## src/rtl/multiplicador_pkg.sv

```systemverilog
// rtl/multiplicador_pkg.sv - shared widths and FSM encoding for the 8x8 shift-and-add multiplier
package multiplicador_pkg;

  localparam int LARG_OP   = 8;
  localparam int LARG_PROD = 16;
  localparam int LARG_ACC  = LARG_PROD + 1;

  typedef enum logic [1:0] {
    OCIOSO = 2'b00,
    CALC   = 2'b01,
    FIM    = 2'b10
  } estado_t;

endpackage

```

## src/rtl/multiplicador8_if.sv

```systemverilog
// rtl/multiplicador8_if.sv - start/operand/result bundle for multiplicador8
interface multiplicador8_if;
  import multiplicador_pkg::*;

  logic                 inicio;
  logic [LARG_OP-1:0]   A;
  logic [LARG_OP-1:0]   B;
  logic [LARG_PROD-1:0] P;
  logic                 pronto;
  logic                 ocupado;

  modport master (output inicio, A, B, input P, pronto, ocupado);
  modport slave  (input inicio, A, B, output P, pronto, ocupado);

endinterface

```

## src/rtl/somador8.sv

```systemverilog
// rtl/somador8.sv - 8-bit ripple-carry adder with 9-bit sum
module somador8
  import multiplicador_pkg::*;
(
  input  logic [LARG_OP-1:0] a,
  input  logic [LARG_OP-1:0] b,
  output logic [LARG_OP:0]   s
);

  logic [LARG_OP:0] c;

  always_comb begin
    c = '0;
    s = '0;
    for (int i = 0; i < LARG_OP; i++) begin
      s[i]   = a[i] ^ b[i] ^ c[i];
      c[i+1] = (a[i] & b[i]) | (c[i] & (a[i] ^ b[i]));
    end
    s[LARG_OP] = c[LARG_OP];
  end

endmodule

```

## src/rtl/multiplicador8.sv

```systemverilog
// rtl/multiplicador8.sv - sequential 8x8 unsigned multiplier, one multiplier bit per cycle, LSB first
module multiplicador8
  import multiplicador_pkg::*;
(
  input  logic             clk,
  input  logic             rst_n,
  multiplicador8_if.slave  bus
);

  estado_t              estado_q, estado_d;
  logic [LARG_ACC-1:0]  acc_q, acc_d;
  logic [LARG_OP-1:0]   m_q, m_d;
  logic [2:0]           cnt_q, cnt_d;
  logic [LARG_PROD-1:0] p_q, p_d;
  logic                 pronto_q, pronto_d;

  logic [LARG_OP-1:0]   parcela;
  logic [LARG_OP:0]     soma;

  // Gating the addend keeps a single adder for both the add and the pass-through case.
  assign parcela = acc_q[0] ? m_q : '0;

  somador8 u_somador (
    .a (acc_q[LARG_PROD-1:LARG_OP]),
    .b (parcela),
    .s (soma)
  );

  always_ff @(posedge clk or negedge rst_n) begin
    if (!rst_n) begin
      estado_q <= OCIOSO;
    end else begin
      estado_q <= estado_d;
    end
  end

  always_comb begin
    estado_d = estado_q;
    case (estado_q)
      OCIOSO:  if (bus.inicio) estado_d = CALC;
      CALC:    if (cnt_q == 3'd7) estado_d = FIM;
      FIM:     estado_d = OCIOSO;
      default: estado_d = OCIOSO;
    endcase
  end

  always_comb begin
    bus.ocupado = (estado_q != OCIOSO);
    bus.P       = p_q;
    bus.pronto  = pronto_q;
  end

  always_comb begin
    acc_d    = acc_q;
    m_d      = m_q;
    cnt_d    = cnt_q;
    p_d      = p_q;
    pronto_d = 1'b0;
    case (estado_q)
      OCIOSO: begin
        if (bus.inicio) begin
          m_d   = bus.A;
          acc_d = {1'b0, {LARG_OP{1'b0}}, bus.B};
          cnt_d = 3'd0;
        end
      end
      CALC: begin
        // The sum carry shifts into bit 15, so the top product bit survives.
        acc_d = {1'b0, soma, acc_q[LARG_OP-1:1]};
        cnt_d = cnt_q + 3'd1;
      end
      FIM: begin
        p_d      = acc_q[LARG_PROD-1:0];
        pronto_d = 1'b1;
      end
      default: ;
    endcase
  end

  always_ff @(posedge clk or negedge rst_n) begin
    if (!rst_n) begin
      acc_q    <= '0;
      m_q      <= '0;
      cnt_q    <= '0;
      p_q      <= '0;
      pronto_q <= 1'b0;
    end else begin
      acc_q    <= acc_d;
      m_q      <= m_d;
      cnt_q    <= cnt_d;
      p_q      <= p_d;
      pronto_q <= pronto_d;
    end
  end

endmodule
```

## src/flat_wrapper.sv

```systemverilog
// flat-port wrapper written by rule: the top's interface ports become plain ports
module multiplicador8_flat import multiplicador_pkg::*;
  (clk, rst_n, bus_inicio, bus_A, bus_B, bus_P, bus_pronto, bus_ocupado);
  multiplicador8_if bus_i ();
  input  logic clk;
  input  logic rst_n;
  input wire logic [$bits(bus_i.inicio)-1:0] bus_inicio;
  input wire logic [$bits(bus_i.A)-1:0] bus_A;
  input wire logic [$bits(bus_i.B)-1:0] bus_B;
  output wire logic [$bits(bus_i.P)-1:0] bus_P;
  output wire logic [$bits(bus_i.pronto)-1:0] bus_pronto;
  output wire logic [$bits(bus_i.ocupado)-1:0] bus_ocupado;
  assign bus_i.inicio = bus_inicio;
  assign bus_i.A = bus_A;
  assign bus_i.B = bus_B;
  assign bus_P = bus_i.P;
  assign bus_pronto = bus_i.pronto;
  assign bus_ocupado = bus_i.ocupado;
  multiplicador8 u_core (.clk(clk), .rst_n(rst_n), .bus(bus_i));
endmodule
```

## config.mk

```make
export PLATFORM = ihp-sg13g2
export DESIGN_NAME = multiplicador8_flat
export DESIGN_NICKNAME = d
export VERILOG_FILES = /design/src/rtl/multiplicador_pkg.sv /design/src/rtl/multiplicador8_if.sv /design/src/rtl/somador8.sv /design/src/rtl/multiplicador8.sv /design/src/flat_wrapper.sv
export SDC_FILE = /design/constraint.sdc
export NUM_CORES = 1
export LEC_CHECK = 0
export ABC_AREA = 1
export BUFFER_PORTS_ARGS = -buffer_cell sg13g2_buf_2
export CAP_MARGIN = 30
export CORE_ASPECT_RATIO = 0.6
export CORE_MARGIN = 20
export CORE_UTILIZATION = 30
export DETAILED_ROUTE_END_ITERATION = 10
export PLACE_DENSITY = 0.55
export SETUP_SLACK_MARGIN = 0.02
export SYNTH_ARGS = -nofsm -noshare
export SYNTH_HDL_FRONTEND = slang
export SYNTH_SLANG_ARGS = --single-unit
```

## constraint.sdc

```tcl
create_clock -name clk -period 1.3 [get_ports clk]
set_input_delay 0.065 -clock clk [delete_from_list [all_inputs] [get_ports clk]]
set_output_delay 0.065 -clock clk [all_outputs]
set_load 0.005 [all_outputs]
```

## ihp-sg13g2_excerpts/config.mk

```make
# From ihp-sg13g2/config.mk (excerpt)
# A value set with ?= is a default, which the design's own settings replace.
export DONT_USE_CELLS += \
sg13g2_lgcp_1 \
sg13g2_sighold \
sg13g2_slgcp_1 \
sg13g2_dfrbp_2
export IO_PLACER_V ?= Metal2
export IO_PLACER_H ?= Metal3
export CORE_MARGIN ?= 17.5
export PLACE_DENSITY ?= 0.65
export MIN_ROUTING_LAYER    ?= Metal2
export MAX_ROUTING_LAYER    ?= Metal5
```

## ihp-sg13g2_excerpts/tech.lef

```lef
# From ihp-sg13g2/lef/sg13g2_tech.lef (excerpt)
LAYER Metal1
  TYPE ROUTING ;
  DIRECTION HORIZONTAL ;
  PITCH 0.42 ;
  WIDTH 0.16 ;
END Metal1
LAYER Metal2
  TYPE ROUTING ;
  DIRECTION VERTICAL ;
  PITCH 0.48 ;
  WIDTH 0.20 ;
END Metal2
LAYER Metal3
  TYPE ROUTING ;
  DIRECTION HORIZONTAL ;
  PITCH 0.42 ;
  WIDTH 0.20 ;
END Metal3
LAYER Metal4
  TYPE ROUTING ;
  DIRECTION VERTICAL ;
  PITCH 0.48 ;
  WIDTH 0.20 ;
END Metal4
LAYER Metal5
  TYPE ROUTING ;
  DIRECTION HORIZONTAL ;
  PITCH 0.42 ;
  WIDTH 0.20 ;
END Metal5
# From ihp-sg13g2/lef/sg13g2_stdcell.lef (excerpt)
SITE CoreSite
  CLASS CORE ;
  SIZE 0.48 BY 3.78 ;
END CoreSite
```

## ihp-sg13g2_excerpts/setRC.tcl

```tcl
# From ihp-sg13g2/setRC.tcl (excerpt)
# kohm/um and pF/um, for estimates until the routed wires are extracted.
set_layer_rc -layer Metal2 -resistance 2.53519E-03 -capacitance 1.69121E-04
set_layer_rc -layer Metal3 -resistance 1.54329E-03 -capacitance 1.82832E-04
set_layer_rc -layer Metal4 -resistance 6.31424E-04 -capacitance 1.66454E-04
set_layer_rc -layer Metal5 -resistance 6.84051E-04 -capacitance 8.57431E-05
set_wire_rc -signal -resistance 2.07259E-03 -capacitance 1.73072E-04
set_wire_rc -clock -resistance 2.48603E-03 -capacitance 1.44812E-04
```

## ihp-sg13g2_excerpts/cells.lib

```liberty
/* Parts of the Liberty data used for synthesis and timing (excerpt, values as in the source). It
   holds, for a selection of cell families, the type with the most total area after synthesis of run
   1. Some cells of the worst setup path after layout of run 1 are included. Delay tables are given
   for some arcs of that path. Further tables are examples, with their first few index points only.
   Other cells, attributes and tables are omitted. */
/* ihp-sg13g2/lib/sg13g2_stdcell_typ_1p20V_25C.lib */
library (sg13g2_stdcell_typ_1p20V_25C) {
  delay_model : table_lookup;
  capacitive_load_unit (1,pf);
  leakage_power_unit : "1pW";
  time_unit : "1ns";
  voltage_unit : "1V";
  input_threshold_pct_fall : 50;
  input_threshold_pct_rise : 50;
  nom_temperature : 25;
  nom_voltage : 1.2;
  output_threshold_pct_fall : 50;
  output_threshold_pct_rise : 50;
  slew_lower_threshold_pct_fall : 20;
  slew_lower_threshold_pct_rise : 20;
  slew_upper_threshold_pct_fall : 80;
  slew_upper_threshold_pct_rise : 80;
  operating_conditions (sg13g2_stdcell_typ_1p20V_25C) {
    process : 1;
    temperature : 25;
    voltage : 1.2;
  }
  lu_table_template (TIMING_DELAY_7x7ds1) {
    variable_1 : input_net_transition;
    variable_2 : total_output_net_capacitance;
  }
  power_lut_template (passive_POWER_7x1ds1) {
    variable_1 : input_transition_time;
  }
  cell (sg13g2_a21oi_1) {
    area : 9.072;
    cell_leakage_power : 114.477;
    pin (Y) {
      direction : "output";
      function : "!((A1*A2)+B1)";
    }
    pin (A1) {
      direction : "input";
      capacitance : 0.00301392;
    }
    pin (A2) {
      direction : "input";
      capacitance : 0.00304949;
    }
    pin (B1) {
      direction : "input";
      capacitance : 0.00287829;
    }
  }
  cell (sg13g2_dfrbpq_1) {
    area : 48.9888;
    cell_leakage_power : 510.516;
    pin (Q) {
      direction : "output";
      function : "IQ";
    }
    pin (CLK) {
      direction : "input";
      capacitance : 0.00276968;
      internal_power () {
        rise_power (passive_POWER_7x1ds1) {
          index_1 ("0.0186, 0.0966");
          values ( \
            "0.0110468, 0.0106605" \
          );
        }
      }
    }
    pin (D) {
      direction : "input";
      capacitance : 0.00141962;
    }
    pin (RESET_B) {
      direction : "input";
      capacitance : 0.00508666;
    }
    ff (IQ,IQN) {
      clear : "RESET_B'";
      clocked_on : "CLK";
      next_state : "D";
    }
  }
  cell (sg13g2_mux2_1) {
    area : 18.144;
    cell_leakage_power : 246.339;
    pin (X) {
      direction : "output";
      function : "(!S*A0)+(S*A1)";
    }
    pin (A0) {
      direction : "input";
      capacitance : 0.00278055;
    }
    pin (A1) {
      direction : "input";
      capacitance : 0.00288461;
    }
    pin (S) {
      direction : "input";
      capacitance : 0.00505031;
    }
  }
  cell (sg13g2_nand2_2) {
    area : 10.8864;
    pin (Y) {
      direction : "output";
      function : "!(A*B)";
      timing () {
        related_pin : "A";
        timing_sense : negative_unate;
        timing_type : combinational;
        cell_fall (TIMING_DELAY_7x7ds1) {
          index_1 ("0.0186, 0.0966, 0.174, 0.3294, 0.6408, 1.263, 2.5074");
          index_2 ("0.001, 0.0468, 0.078, 0.1296, 0.216, 0.36, 0.6");
          values ( \
            "0.027759, 0.128487, 0.194985, 0.3049, 0.488909, 0.795165, 1.30555", \
            "0.0486642, 0.169885, 0.237191, 0.347275, 0.531201, 0.837848, 1.34838", \
            "0.0604594, 0.205843, 0.277278, 0.388975, 0.572965, 0.879277, 1.39052", \
            "0.0763355, 0.262417, 0.345925, 0.467489, 0.655471, 0.962134, 1.4726", \
            "0.099341, 0.346731, 0.452737, 0.598365, 0.809961, 1.12933, 1.64114", \
            "0.131764, 0.467953, 0.607116, 0.796369, 1.05556, 1.42464, 1.97195", \
            "0.178595, 0.631576, 0.82412, 1.07624, 1.41814, 1.88283, 2.53313" \
          );
        }
      }
    }
    pin (A) {
      direction : "input";
      capacitance : 0.00559162;
    }
    pin (B) {
      direction : "input";
      capacitance : 0.00571313;
    }
  }
  cell (sg13g2_o21ai_1) {
    area : 9.072;
    cell_leakage_power : 126.64;
    pin (Y) {
      direction : "output";
      function : "!((A1+A2)*B1)";
      timing () {
        related_pin : "A1";
        timing_sense : negative_unate;
        timing_type : combinational;
        cell_rise (TIMING_DELAY_7x7ds1) {
          index_1 ("0.0186, 0.0966, 0.174, 0.3294, 0.6408, 1.263, 2.5074");
          index_2 ("0.001, 0.0234, 0.039, 0.0648, 0.108, 0.18, 0.3");
          values ( \
            "0.0668415, 0.223627, 0.330984, 0.508018, 0.804765, 1.29807, 2.12143", \
            "0.0953483, 0.256032, 0.363672, 0.540956, 0.837477, 1.33134, 2.15476", \
            "0.113884, 0.283765, 0.391799, 0.569293, 0.86581, 1.36012, 2.18272", \
            "0.14018, 0.334521, 0.447091, 0.626565, 0.923634, 1.41808, 2.24234", \
            "0.177062, 0.419033, 0.545726, 0.737104, 1.04045, 1.5361, 2.35958", \
            "0.230108, 0.545586, 0.69841, 0.92049, 1.25197, 1.76604, 2.59242", \
            "0.311662, 0.729801, 0.929623, 1.20332, 1.59581, 2.17108, 3.04503" \
          );
        }
      }
    }
    pin (A1) {
      direction : "input";
      capacitance : 0.00337155;
    }
    pin (A2) {
      direction : "input";
      capacitance : 0.0033406;
    }
    pin (B1) {
      direction : "input";
      capacitance : 0.00320963;
    }
  }
}
```

# ---- Word-level counts from Yosys, hierarchy flattened
# Cells that the tools add are included.
dict set report classes {
  bitwise_logic 37
  add_sub_neg 1
  eq_ne 5
  reduce_logical 6
  mux 9
}
# cell n
set op_table {}
lappend op_table {{16-bit one-hot mux with 2 select lines} 1}
lappend op_table {{16-bit 2-to-1 mux} 1}
lappend op_table {{1-bit bitwise AND} 15}
lappend op_table {{1-bit bitwise XOR} 15}
lappend op_table {{8-bit 2-to-1 mux} 1}
lappend op_table {{1-bit OR} 7}
lappend op_table {{3-bit one-hot mux with 2 select lines} 1}
lappend op_table {{2-bit AND reduction} 3}
lappend op_table {{2-bit 2-to-1 mux} 2}
lappend op_table {{2-bit one-hot mux with 2 select lines} 1}
lappend op_table {{2-bit nonzero test} 2}
lappend op_table {{3-bit by 1-bit adder with 3-bit output (second input constant)} 1}
lappend op_table {{3-bit == test (second input constant)} 1}
lappend op_table {{3-bit 2-to-1 mux} 1}
lappend op_table {{2-bit by 1-bit == test with 1-bit output (second input constant)} 1}
lappend op_table {{2-bit == test (second input constant)} 1}
lappend op_table {{2-bit zero test} 1}
lappend op_table {{2-bit by 1-bit inequality test with 1-bit output (second input constant)} 1}
lappend op_table {{2-bit inequality test (second input constant)} 1}
lappend op_table {{1-bit 2-to-1 mux} 1}
dict set report word_totals {
  ff_bits 46
  output_inout_bits 18
  inputBits 19
}

# ---- Longest topological paths before layout
# Gate-level depths: netlist of run 1.
dict set report depth {
  depth_word 17
  depth_mapped 16
}

# ---- Cells and area by module
# From an unflattened synthesis of run 1, not the netlist that was laid out.
dict set report unflattened {
  cells_unflattened 244
  hier_area_um2 4022.5
}
# module instances cells_each area_per_inst_um2 seq_area_each_um2
set modules_own_cells {}
lappend modules_own_cells {multiplicador8 1 204 3594.3 2253.5}
lappend modules_own_cells {somador8 1 40 428.2 0.0}

# ---- Least setup slack after synthesis of run 1
# OpenSTA, ideal clock, no wires.
dict set report synth_timing {
  path_kind {register to register}
  from {reg u_core.acc_q[0]}
  to {reg u_core.acc_q[15]}
  slack_ps 17
  setup_time_ps 116
  arrival_time_ps 1166
  path_buffers 0
  t_required_ps 1184
  path_stages_with_launch 17
  period_less_slack_ps 1283
  cell_sequence {dfrbpq_1 nand3_1 o21ai_1 nand2_1 nand2_2 nand2_2 nand2_2 nand2_2 nand2_2 nand2_2 nand2_2 nand2_2 nand2_2 nand2_2 nand2_2 nand2_2 nand2_2}
}
dict set report synth_via {
  elab_chain_len 17
  elab_cells_between_ends 31
  cone_classes {2 x mux; 29 x bitwise}
}
# item line
set synth_lines {}
lappend synth_lines {{start, declared} multiplicador8.sv:11} ;# logic [LARG_ACC-1:0] acc_q, acc_d;
lappend synth_lines {{start signal, assigned} multiplicador8.sv:82} ;# acc_q <= '0;
lappend synth_lines {{start signal, assigned} multiplicador8.sv:88} ;# acc_q <= acc_d;
lappend synth_lines {{8-bit 2-to-1 mux *} multiplicador8.sv:21} ;# assign parcela = acc_q[0] ? m_q : '0;
lappend synth_lines {{1-bit bitwise AND or 1-bit bitwise XOR (tied branches)} somador8.sv:17} ;# c[i+1] = (a[i] & b[i]) | (c[i] & (a[i] ^ b[i]));
lappend synth_lines {{1-bit bitwise AND} somador8.sv:17}
lappend synth_lines {{1-bit OR} somador8.sv:17}
lappend synth_lines {{1-bit bitwise AND} somador8.sv:17}
lappend synth_lines {{1-bit OR} somador8.sv:17}
lappend synth_lines {{1-bit bitwise AND} somador8.sv:17}
lappend synth_lines {{1-bit OR} somador8.sv:17}
lappend synth_lines {{1-bit bitwise AND} somador8.sv:17}
lappend synth_lines {{1-bit OR} somador8.sv:17}
lappend synth_lines {{1-bit bitwise AND} somador8.sv:17}
lappend synth_lines {{1-bit OR} somador8.sv:17}
lappend synth_lines {{1-bit bitwise AND} somador8.sv:17}
lappend synth_lines {{1-bit OR} somador8.sv:17}
lappend synth_lines {{1-bit bitwise AND} somador8.sv:17}
lappend synth_lines {{1-bit OR *} somador8.sv:17}
lappend synth_lines {{16-bit one-hot mux with 2 select lines *} multiplicador8.sv:59} ;# case (estado_q)
# Every way passes the cells marked *; elsewhere a longest branch is shown, timed or not.
# A chain may end at the register's enable or synchronous reset.

# ---- Worst setup path after layout of run 1
# Ends and elaborated chain as after synthesis.

# ---- The excerpt's cells in the synthesized netlist of run 1
# cell n area_um2
set synth_cell_usage {}
lappend synth_cell_usage {dfrbpq_1 46 2253.5}
lappend synth_cell_usage {mux2_1 15 272.2}
lappend synth_cell_usage {o21ai_1 24 217.7}
lappend synth_cell_usage {a21oi_1 23 208.7}
lappend synth_cell_usage {nand2_2 13 141.5}
lappend synth_cell_usage {{types not in the excerpt (12)} 84 658.3}
lappend synth_cell_usage {total 205 3751.9}

# ---- Slew, load and delay along the final worst setup path of run 1
# Loads are pin plus wire capacitance. Wire resistance can move a delay away from a plain table lookup.
dict set report layout_path_start {
  path_kind {register to register}
  launch_clock_arrival_ns 0.1712
}
# cell arc edge_in_out wire_delay_in_ns input_slew_ns output_load_pF arc_delay_ns
set layout_path_arcs {}
lappend layout_path_arcs {dfrbpq_2 {CLK to Q} {rise to rise} 0.0000 0.0284 0.0252 0.2100}
lappend layout_path_arcs {nand3_1 {A to Y} {rise to fall} 0.0002 0.0628 0.0072 0.0975}
lappend layout_path_arcs {o21ai_1 {A1 to Y} {fall to rise} 0.0001 0.0857 0.0061 0.1280}
lappend layout_path_arcs {nand2_1 {A to Y} {rise to fall} 0.0000 0.0985 0.0067 0.0819}
lappend layout_path_arcs {nand2_2 {A to Y} {fall to rise} 0.0000 0.0609 0.0139 0.0529}
lappend layout_path_arcs {nand2_2 {A to Y} {rise to fall} 0.0001 0.0546 0.0071 0.0521}
lappend layout_path_arcs {nand2_2 {A to Y} {fall to rise} 0.0001 0.0455 0.0114 0.0438}
lappend layout_path_arcs {nand2_2 {A to Y} {rise to fall} 0.0002 0.0374 0.0061 0.0445}
lappend layout_path_arcs {nand2_2 {A to Y} {fall to rise} 0.0000 0.0388 0.0109 0.0408}
lappend layout_path_arcs {nand2_2 {A to Y} {rise to fall} 0.0001 0.0365 0.0062 0.0445}
lappend layout_path_arcs {nand2_2 {A to Y} {fall to rise} 0.0000 0.0432 0.0142 0.0474}
lappend layout_path_arcs {nand2_2 {A to Y} {rise to fall} 0.0002 0.0551 0.0107 0.0608}
lappend layout_path_arcs {nand2_2 {A to Y} {fall to rise} 0.0001 0.0558 0.0063 0.0382}
lappend layout_path_arcs {nand2_2 {A to Y} {rise to fall} 0.0000 0.0477 0.0104 0.0577}
lappend layout_path_arcs {nand2_2 {A to Y} {fall to rise} 0.0001 0.0461 0.0062 0.0355}
lappend layout_path_arcs {nand2_2 {A to Y} {rise to fall} 0.0000 0.0433 0.0061 0.0463}
lappend layout_path_arcs {nand2_2 {A to Y} {fall to rise} 0.0000 0.0359 0.0041 0.0294}
dict set report layout_capture {
  arrival_time_ns 1.2841
  t_required_ns 1.3580
  slack_ns 0.0739
}

==> reports/metrics.cfg, run 1 <==
[min_path]
hp-class=in -> reg

[sta]
whs_ns=0.0620
setup_viol=0
fin_crit_ns=1.23
skew_ns=0.00236
slew_viol_final=0
hold_violations=0
max-slew-margin-rel=0.907
period_share=0.943
grt_setup_unrepaired=true
setup_tns_ns=0
fmax_mhz=816
drv_fanout=0
fin_ws_ns=0.0739
tightestPinTransition_ns=0.234

[place]
place_congestion=0.473
port_buffers=36
dp_cells=256
dpl.hpwl_mm=5.18
place_ws_ns=0.00572

[power_and_ir_drop]
p_int_uw=3860
pwr-share-comb=0.243
powerDensity_nw_per_um2=1150
p_switching_uw=1250
clock_power_share=0.168
netSwitchingFraction=0.244
ir_drop_uv=17700
leakage_uw=0.491
sequentialPowerShare=0.589

[die]
fp.dieW_um=184
rows=22
dieArea_um2=23300
pin_count=37
die_y_um=127
nWellTaps=0
coreArea_um2=12000
start_util=0.313

[logic_synthesis]
synthCells=205
synth_area_leaders=dfrbpq_1 (60%), mux2_1 (7.3%), o21ai_1 (5.8%)
syn-num-nets=224
avgSynthCellArea_um2=18.3
yosys.area.top_type_share=0.601
synth_cell_type_count=17
ys_seq_elements=46
yosysWarnings=1
yosys.area.top_type=dfrbpq_1
yosysSeqAreaShare=0.601
netlist_area_um2=3750

[drt]
wire_per_inst_um=24.4
postRouteAntennaNets=0
vias=1518
drt_iter0_drc=36
first_pass_iters=4
vias_per_cell=5.54
routed_wl_mm=6.68
route.detailed.drc=0

[global_routing]
grt_util_all_layers=0.0404
grt_max_degree=9
grt_pass1_vias=1632
grt.overflow.total=0
antenna_found_initial=0
grt_pass1_wl_mm=10.3

[critical_path]
critical_path.max_fanout=7
cp.arrival_ns=1.28
worst-setup-path-type=reg -> reg
required_ns=1.36
setup.worst_path.end_class=flop
startpoint_type=flop

[clocking]
cts_sinks=46
htree_levels=3
root_buffer=buf_8
clk_pin_slew_ns=0.03
cts_tree=built
hold_buffers=0
cts_buffers=9
clk_path_buf_depth=2
clk_latency_ns=0.17

[layout]
antenna_cells=0
layout-drive-gt1-share=0.241
fin_util=0.372
area_growth_pct=18.7
final_nets=293
final_cells=274

[outcome]
status=completed

[run]
drv_cap=0

[cell usage in the layout, fill, tap and decap left out]
master / n
inv_2: 1
inv_1: 25
nand2b_1: 2
dfrbpq_1: 43
nand2_1: 10
and2_1: 1
nand3_1: 11
buf_1: 26
buf_8: 9
nor2b_2: 1
buf_2: 39
nor2b_1: 4
nand2_2: 13
a21oi_1: 23
nor2_1: 15
a21o_1: 1
o21ai_1: 24
a22oi_1: 8
mux2_1: 15
dfrbpq_2: 3
[cell families (layout without fill, tap and decap cells)]
family	Yosys count	after routing	share of synthesized area
and+or+nand+nor	57	57	0.132
AOI/OAI and AO/OA	56	56	0.140
DFF	46	46	0.601
buffers and inverters	31	100	0.0546
muxes	15	15	0.0725
[power by group through the flow]
stage               Sequential (µW)  Clock, µW  Combinational [µW]
floorplan                      2960          0                 821
global placement               3020          0                1230
detailed placement             3030          0                1260
CTS                            3020        885                1260
global route                   3070        940                1420
finish                         3010        858                1240
[registers in the layout (all words and copies together) (netlist names)]
signal,flops
u_core.acc_q,16
u_core.bus.P,16
u_core.bus.pronto,1
u_core.cnt_q,3
u_core.estado_q,2
u_core.m_q,8
[worst max-delay path: stages (launching register included)]
cell,delay (ns)
dfrbpq_2,0.21
nand3_1,0.10
o21ai_1,0.13
nand2_1,0.08
nand2_2,0.05
nand2_2,0.05
nand2_2,0.04
nand2_2,0.04
nand2_2,0.04
nand2_2,0.04
nand2_2,0.05
nand2_2,0.06
nand2_2,0.04
nand2_2,0.06
nand2_2,0.04
nand2_2,0.05
nand2_2,0.03
[metal layers]
metal   wire [µm]  track usage
Metal5          0            0
Metal4          6            0
Metal2       3240       0.0882
Metal3       3430       0.0748
[what timing repair did]
item                       CTS  global route
setup endpoints to repair    2             3
resized for setup            1             3
setup buffers                0             7
pin swaps                    0             5
[final timing paths]
check                                      from  cells after the start          endpoint  slack, ns
worst max-delay path            u_core.acc_q[0]                     16  u_core.acc_q[15]       0.07
worst min-delay path                   bus_A[0]                      3     u_core.m_q[0]       0.06
worst max register to register  u_core.acc_q[0]                     16  u_core.acc_q[15]       0.07
worst min register to register  u_core.cnt_q[1]                      2   u_core.cnt_q[1]       0.30
max in group asynchronous                 rst_n                      3   u_core.acc_q[4]       0.79
min in group asynchronous                 rst_n                      1   u_core.acc_q[0]       0.14
[cell usage after synthesis (all sizes together)]
cell type  count
a21o           1
nor2          15
a22oi          8
a21oi         23
o21ai         24
nor2b          5
mux2          15
nand2         23
dfrbpq        46
buf            7
nand2b         2
nand3         11
inv           24
and2           1
[cell type report]
class	count	area, µm²
fill	770	7520
sequential	46	2260
multi-input combinational	128	1300
timing repair buffer	65	543
clock buffer	9	212
inverter	24	132
clock inverter	2	10.9
[per-stage QoR]
stage          total power [µW]  cell area [µm²]
6_report                   5110             4450
5_1_grt                    5430             4450
4_1_cts                    5160             4400
3_5_place_dp               4280             4170
3_3_place_gp               4260             4170
2_1_floorplan              3790             3750
(Power assumes the default switching activity.)
==> run 2, diff against run 1 <==
--- a/config.mk
+++ b/config.mk
@@ -5,14 +5,13 @@
 export SDC_FILE = /design/constraint.sdc
 export NUM_CORES = 1
 export LEC_CHECK = 0
-export ABC_AREA = 1
 export BUFFER_PORTS_ARGS = -buffer_cell sg13g2_buf_2
 export CAP_MARGIN = 30
 export CORE_ASPECT_RATIO = 0.6
 export CORE_MARGIN = 20
 export CORE_UTILIZATION = 30
 export DETAILED_ROUTE_END_ITERATION = 10
-export PLACE_DENSITY = 0.55
+export PLACE_DENSITY = 0.54
 export SETUP_SLACK_MARGIN = 0.02
 export SYNTH_ARGS = -nofsm -noshare
 export SYNTH_HDL_FRONTEND = slang
==> run 2 against run 1 <==
- sequential cell count is the same
- via count grew 28%
- non-clock buffer count grew 17
- highest routed layer unchanged
- largest power group unchanged
- area after synthesis grew 14%
==> reports/metrics.cfg, run 2 <==
[logic_synthesis]
synthCells=234
synth_area_leaders=dfrbpq_1 (53%), mux2_1 (7.6%), o21ai_1 (5.7%)
yosys-top-cells-count=dfrbpq_1 (46), o21ai_1 (27), nand2_1 (22), a22oi_1 (18), mux2_1 (18)
ys_seq_elements=46
yosys.area.top_type=dfrbpq_1
synth_cell_type_count=32
yosysWarnings=1
yosysMostFrequentCell=dfrbpq_1
avgSynthCellArea_um2=18.3
yosys.area.top_type_share=0.526
netlist_area_um2=4290
yosysSeqAreaShare=0.526
ys.flop_type=dfrbpq_1
syn-num-nets=253

[drt]
wl_metal3_mm=4.72
first_pass_iters=4
metal2_length_mm=3.62
drt_iter0_drc=132
vias_per_cell=6.20
route.metal4.wl_um=55
wire_per_inst_um=26.8
routed_wl_mm=8.40
top_layer=Metal4
postRouteAntennaNets=0
vias=1948
route.detailed.drc=0

[sta]
tightestPinTransition_ns=0.415
setup_viol=0
hold_violations=0
drv_fanout=0
skew_ns=0.00333
max-slew-margin-rel=0.834
whs_ns=0.0549
fin_ws_ns=0.0485
fmax_mhz=799
period_share=0.963
slew_viol_final=0
grt_setup_unrepaired=true
fin_crit_ns=1.25

[power_and_ir_drop]
leakage_uw=0.544
power.total_uw=5440
p_int_uw=3940
sequentialPowerShare=0.546
ir_drop_uv=12500
netSwitchingFraction=0.276
pwr-share-comb=0.292
clock_power_share=0.162
p_switching_uw=1500
powerDensity_nw_per_um2=1070

[layout]
layout-drive-gt1-share=0.223
final_nets=333
mostFrequentLayoutCell=buf_2
final_area_um2=5070
area_growth_pct=18.4
nFillCells=865
antenna_cells=0
most-common-layout-cells=buf_2 (41), buf_1 (38), dfrbpq_1 (38)
fin_util=0.379

[min_path]
hp-class=in -> reg

[die]
start_util=0.320
pin_count=37
dieArea_um2=25800
rows=23
coreArea_um2=13400
nWellTaps=0
die_y_um=133
fp.dieW_um=194

[place]
port_buffers=36
place_ws_ns=0.0282
place_congestion=0.484
dpl.hpwl_mm=6.39
post_dp_cell_area_um2=4750

[run]
drv_cap=0

[clocking]
hold_buffers=0
cts_sinks=46
clk_latency_ns=0.17
clk_path_buf_depth=2
root_buffer=buf_8
cts_tree=built
htree_levels=3
clk_pin_slew_ns=0.03
cts_buffers=9

[critical_path]
critical_path.max_fanout=5
cp.arrival_ns=1.29
required_ns=1.34
worst-setup-path-type=reg -> reg
startpoint_type=flop
setup.worst_path.end_class=flop

[global_routing]
antenna_found_initial=0
grt_pass1_wl_mm=12.9
grt_pass1_vias=2069
grt_util_all_layers=0.0446
grt.overflow.total=0
grt_max_degree=9

[outcome]
status=completed

[run 2: changes by cell type after synthesis, moves of 6 or more]
cell	previous run	this run
nand2_2	13	1
inv_1	23	11
xnor2_1	0	7
nand2_1	10	22
a21oi_1	23	6
nor2_1	15	8
a22oi_1	8	18
nor3_1	0	6
[run 2: cell families (layout without fill, tap and decap cells)]
kind of cell	count (synthesis)	count (layout)	share of synthesized area
AO/OA/AOI/OAI	60	60	0.144
XOR/XNOR	11	11	0.0372
buffers and inverters	25	105	0.0601
flip-flops	46	46	0.526
multiplexers	18	18	0.0762
AND/OR/NAND/NOR	74	74	0.157
[run 2: per-stage QoR]
stage,cells,setup TNS [ns]
2_1_floorplan,234,0
3_3_place_gp,297,0
3_5_place_dp,297,0
4_1_cts,308,0
5_1_grt,314,-0.0188
6_report,314,0
[run 2: final timing paths]
| path | cells past startpoint | slack (ns) | endpoint | from |
|---|---|---|---|---|
| worst max-delay path | 8 | 0.05 | u_core.acc_q[11] | u_core.m_q[0] |
| worst min-delay path | 3 | 0.05 | u_core.m_q[3] | bus_A[3] |
| worst max register to register | 8 | 0.05 | u_core.acc_q[11] | u_core.m_q[0] |
| worst min register to register | 2 | 0.28 | u_core.bus.P[11] | u_core.bus.P[11] |
| max in group asynchronous | 3 | 0.76 | u_core.acc_q[3] | rst_n |
| min in group asynchronous | 1 | 0.16 | u_core.acc_q[13] | rst_n |
[run 2: final cells by class]
type	count	area (µm²)	area share
flip-flops and latches	46	2270	0.447
clock inverters	2	10.9	0.00215
repair buffers	82	709	0.140
clock buffers	9	212	0.0418
inverters	12	70.8	0.0139
multi-input cells	163	1800	0.355
[run 2: worst max-delay path: stages (launching register included)]
cell and delay [ns]:
dfrbpq_2 0.20, and2_2 0.11, a221oi_1 0.07, buf_2 0.11, o21ai_1 0.16, a21o_1 0.15
nand3_1 0.10, xor2_1 0.13, o21ai_1 0.09
[run 2: power by group through the flow]
stage,logic [µW],registers [µW],clock network [µW]
final,1590,2970,883
after global routing,1760,3030,953
after CTS,1510,2950,909
after detailed placement,1500,2970,0
after global placement,1500,2960,0
after floorplan,1130,2880,0
[run 2: repair_timing]
action | 4_1_cts | 5_1_grt
endpoints found under the hold margin | 0 | 0
setup endpoints to repair | 0 | 5
setup buffers | 0 | 6
resized for setup | 0 | 13
[run 2: layer usage]
metal	vias to the layer above	track usage
Metal5	-	0
Metal4	0	0
Metal3	16	0.0921
Metal2	903	0.0847
Metal1	1029	-
==> run 3, diff against run 2 <==
--- a/config.mk
+++ b/config.mk
@@ -12,6 +12,7 @@
 export CORE_UTILIZATION = 30
 export DETAILED_ROUTE_END_ITERATION = 10
 export PLACE_DENSITY = 0.54
+export REMOVE_ABC_BUFFERS = 1
 export SETUP_SLACK_MARGIN = 0.02
 export SYNTH_ARGS = -nofsm -noshare
 export SYNTH_HDL_FRONTEND = slang
==> run 3 against run 2 <==
- register-to-register slack hardly changed
- sequential share of layout area up 0.22 points
- first-iteration DRC count down 53%
- critical path depth decreased by 1
- total power decreased by 0.65%
- via count fell by 3.1%
- clock power fell by 0.8%
- setup slack improved by 0.0015 ns
- wire length shrank 1.4%
- largest power group unchanged
==> reports/metrics.cfg, run 3 (synthesis results as in run 2) <==
[clocking]
cts_buffers=9
root_buffer=buf_8
cts_tree=built
clk_path_buf_depth=2
clk_pin_slew_ns=0.03
htree_levels=3
hold_buffers=0
clk_latency_ns=0.18
cts_sinks=46

[drt]
metal2_length_mm=3.89
routed_wl_mm=8.28
vias_per_cell=6.07
vias=1887
drt_iter0_drc=62
postRouteAntennaNets=0
route.detailed.drc=0
wire_per_inst_um=26.6
top_layer=Metal4
wl_metal3_mm=4.37
first_pass_iters=4
route.metal4.wl_um=21

[layout]
multiInputGateArea_um2=1810
mostFrequentLayoutCell=buf_2
antenna_cells=0
final_nets=330
fin_util=0.378
layout-drive-gt1-share=0.225
area_growth_pct=18.0
final_area_um2=5060
most-common-layout-cells=buf_2 (39), buf_1 (37), dfrbpq_1 (36)
nFillCells=851
seq_area_um2=2270

[die]
die_y_um=133
dieArea_um2=25800
rows=23
nWellTaps=0
fp.dieW_um=194
start_util=0.320
pin_count=37
coreArea_um2=13400

[outcome]
status=completed

[critical_path]
critical_path.max_fanout=5
worstRegToRegCells=7
setup.worst_path.end_class=flop
cp.arrival_ns=1.31
startpoint_type=flop
required_ns=1.36
worst-setup-path-type=reg -> reg

[power_and_ir_drop]
powerDensity_nw_per_um2=1070
ir_drop_uv=29100
leakage_uw=0.546
power.total_uw=5410

[global_routing]
grt_max_degree=9
grt_pass1_wl_mm=12.8
antenna_found_initial=0
grt.overflow.total=0
grt_pass1_vias=2009
grt_util_all_layers=0.0446

[sta]
fin_crit_ns=1.25
fmax_mhz=800
period_share=0.962
tightestPinTransition_ns=0.352
setup_viol=0
drv_fanout=0
grt_setup_unrepaired=true
whs_ns=0.0451
hold_violations=0
skew_ns=0.00342
max-slew-margin-rel=0.859
slew_viol_final=0

[place]
dpl.hpwl_mm=6.41
port_buffers=36
post_dp_cell_area_um2=4750
place_congestion=0.485

[min_path]
hp-class=in -> reg
min_path_cells=3

[run]
drv_cap=0

-- run 3: final timing paths --
kind / from / to / slack, ns
setup / recovery: u_core.m_q[5] / u_core.acc_q[14] / 0.05
hold / removal: bus_A[3] / u_core.m_q[3] / 0.05
setup reg to reg: u_core.m_q[5] / u_core.acc_q[14] / 0.05
hold reg to reg: u_core.bus.P[11] / u_core.bus.P[11] / 0.28
max in group asynchronous: rst_n / u_core.m_q[1] / 0.77
min in group asynchronous: rst_n / u_core.cnt_q[0] / 0.14
-- run 3: report_power, final --
group / total, µW / switching, µW / internal, µW
sequential: 2960 / 293 / 2670
clock: 876 / 363 / 513
combinational: 1580 / 817 / 759
-- run 3: routing by layer --
layer / global-route usage / vias up
Metal1: - / 1026
Metal2: 0.0904 / 849
Metal3: 0.0878 / 12
Metal4: 0 / 0
Metal5: 0 / -
-- run 3: layout make-up --
| cell class | count | area share |
|---|---|---|
| clock buffers | 9 | 0.0420 |
| clock inverters | 2 | 0.00215 |
| inverters | 12 | 0.0140 |
| multi-input cells | 163 | 0.358 |
| flip-flops and latches | 46 | 0.449 |
| repair buffers | 79 | 0.135 |
-- run 3: worst max-delay path: stages (launching register included) --
cell and delay [ns]:
dfrbpq_2 0.20, a22oi_1 0.09, and3_1 0.11, or4_1 0.19, nor3_2 0.19, nor3_1 0.07
or4_1 0.21, a21oi_2 0.06
-- run 3: stage by stage --
| stage | cells | worst slack (ns) | setup TNS [ns] |
|---|---|---|---|
| after detailed placement | 296 | 0.0392 | 0 |
| after CTS | 307 | 0.0219 | 0 |
| after global routing | 311 | -0.0335 | -0.0696 |
| after global placement | 296 | 0.0605 | 0 |
| after floorplan | 221 | -0.0340 | -0.0340 |
| final | 311 | 0.0499 | 0 |
-- run 3: timing repair --
action                     4_1_cts  5_1_grt
setup endpoints to repair        0        5
setup buffers                    0        4
gates resized for setup          0       16
hold endpoints to repair         0        0
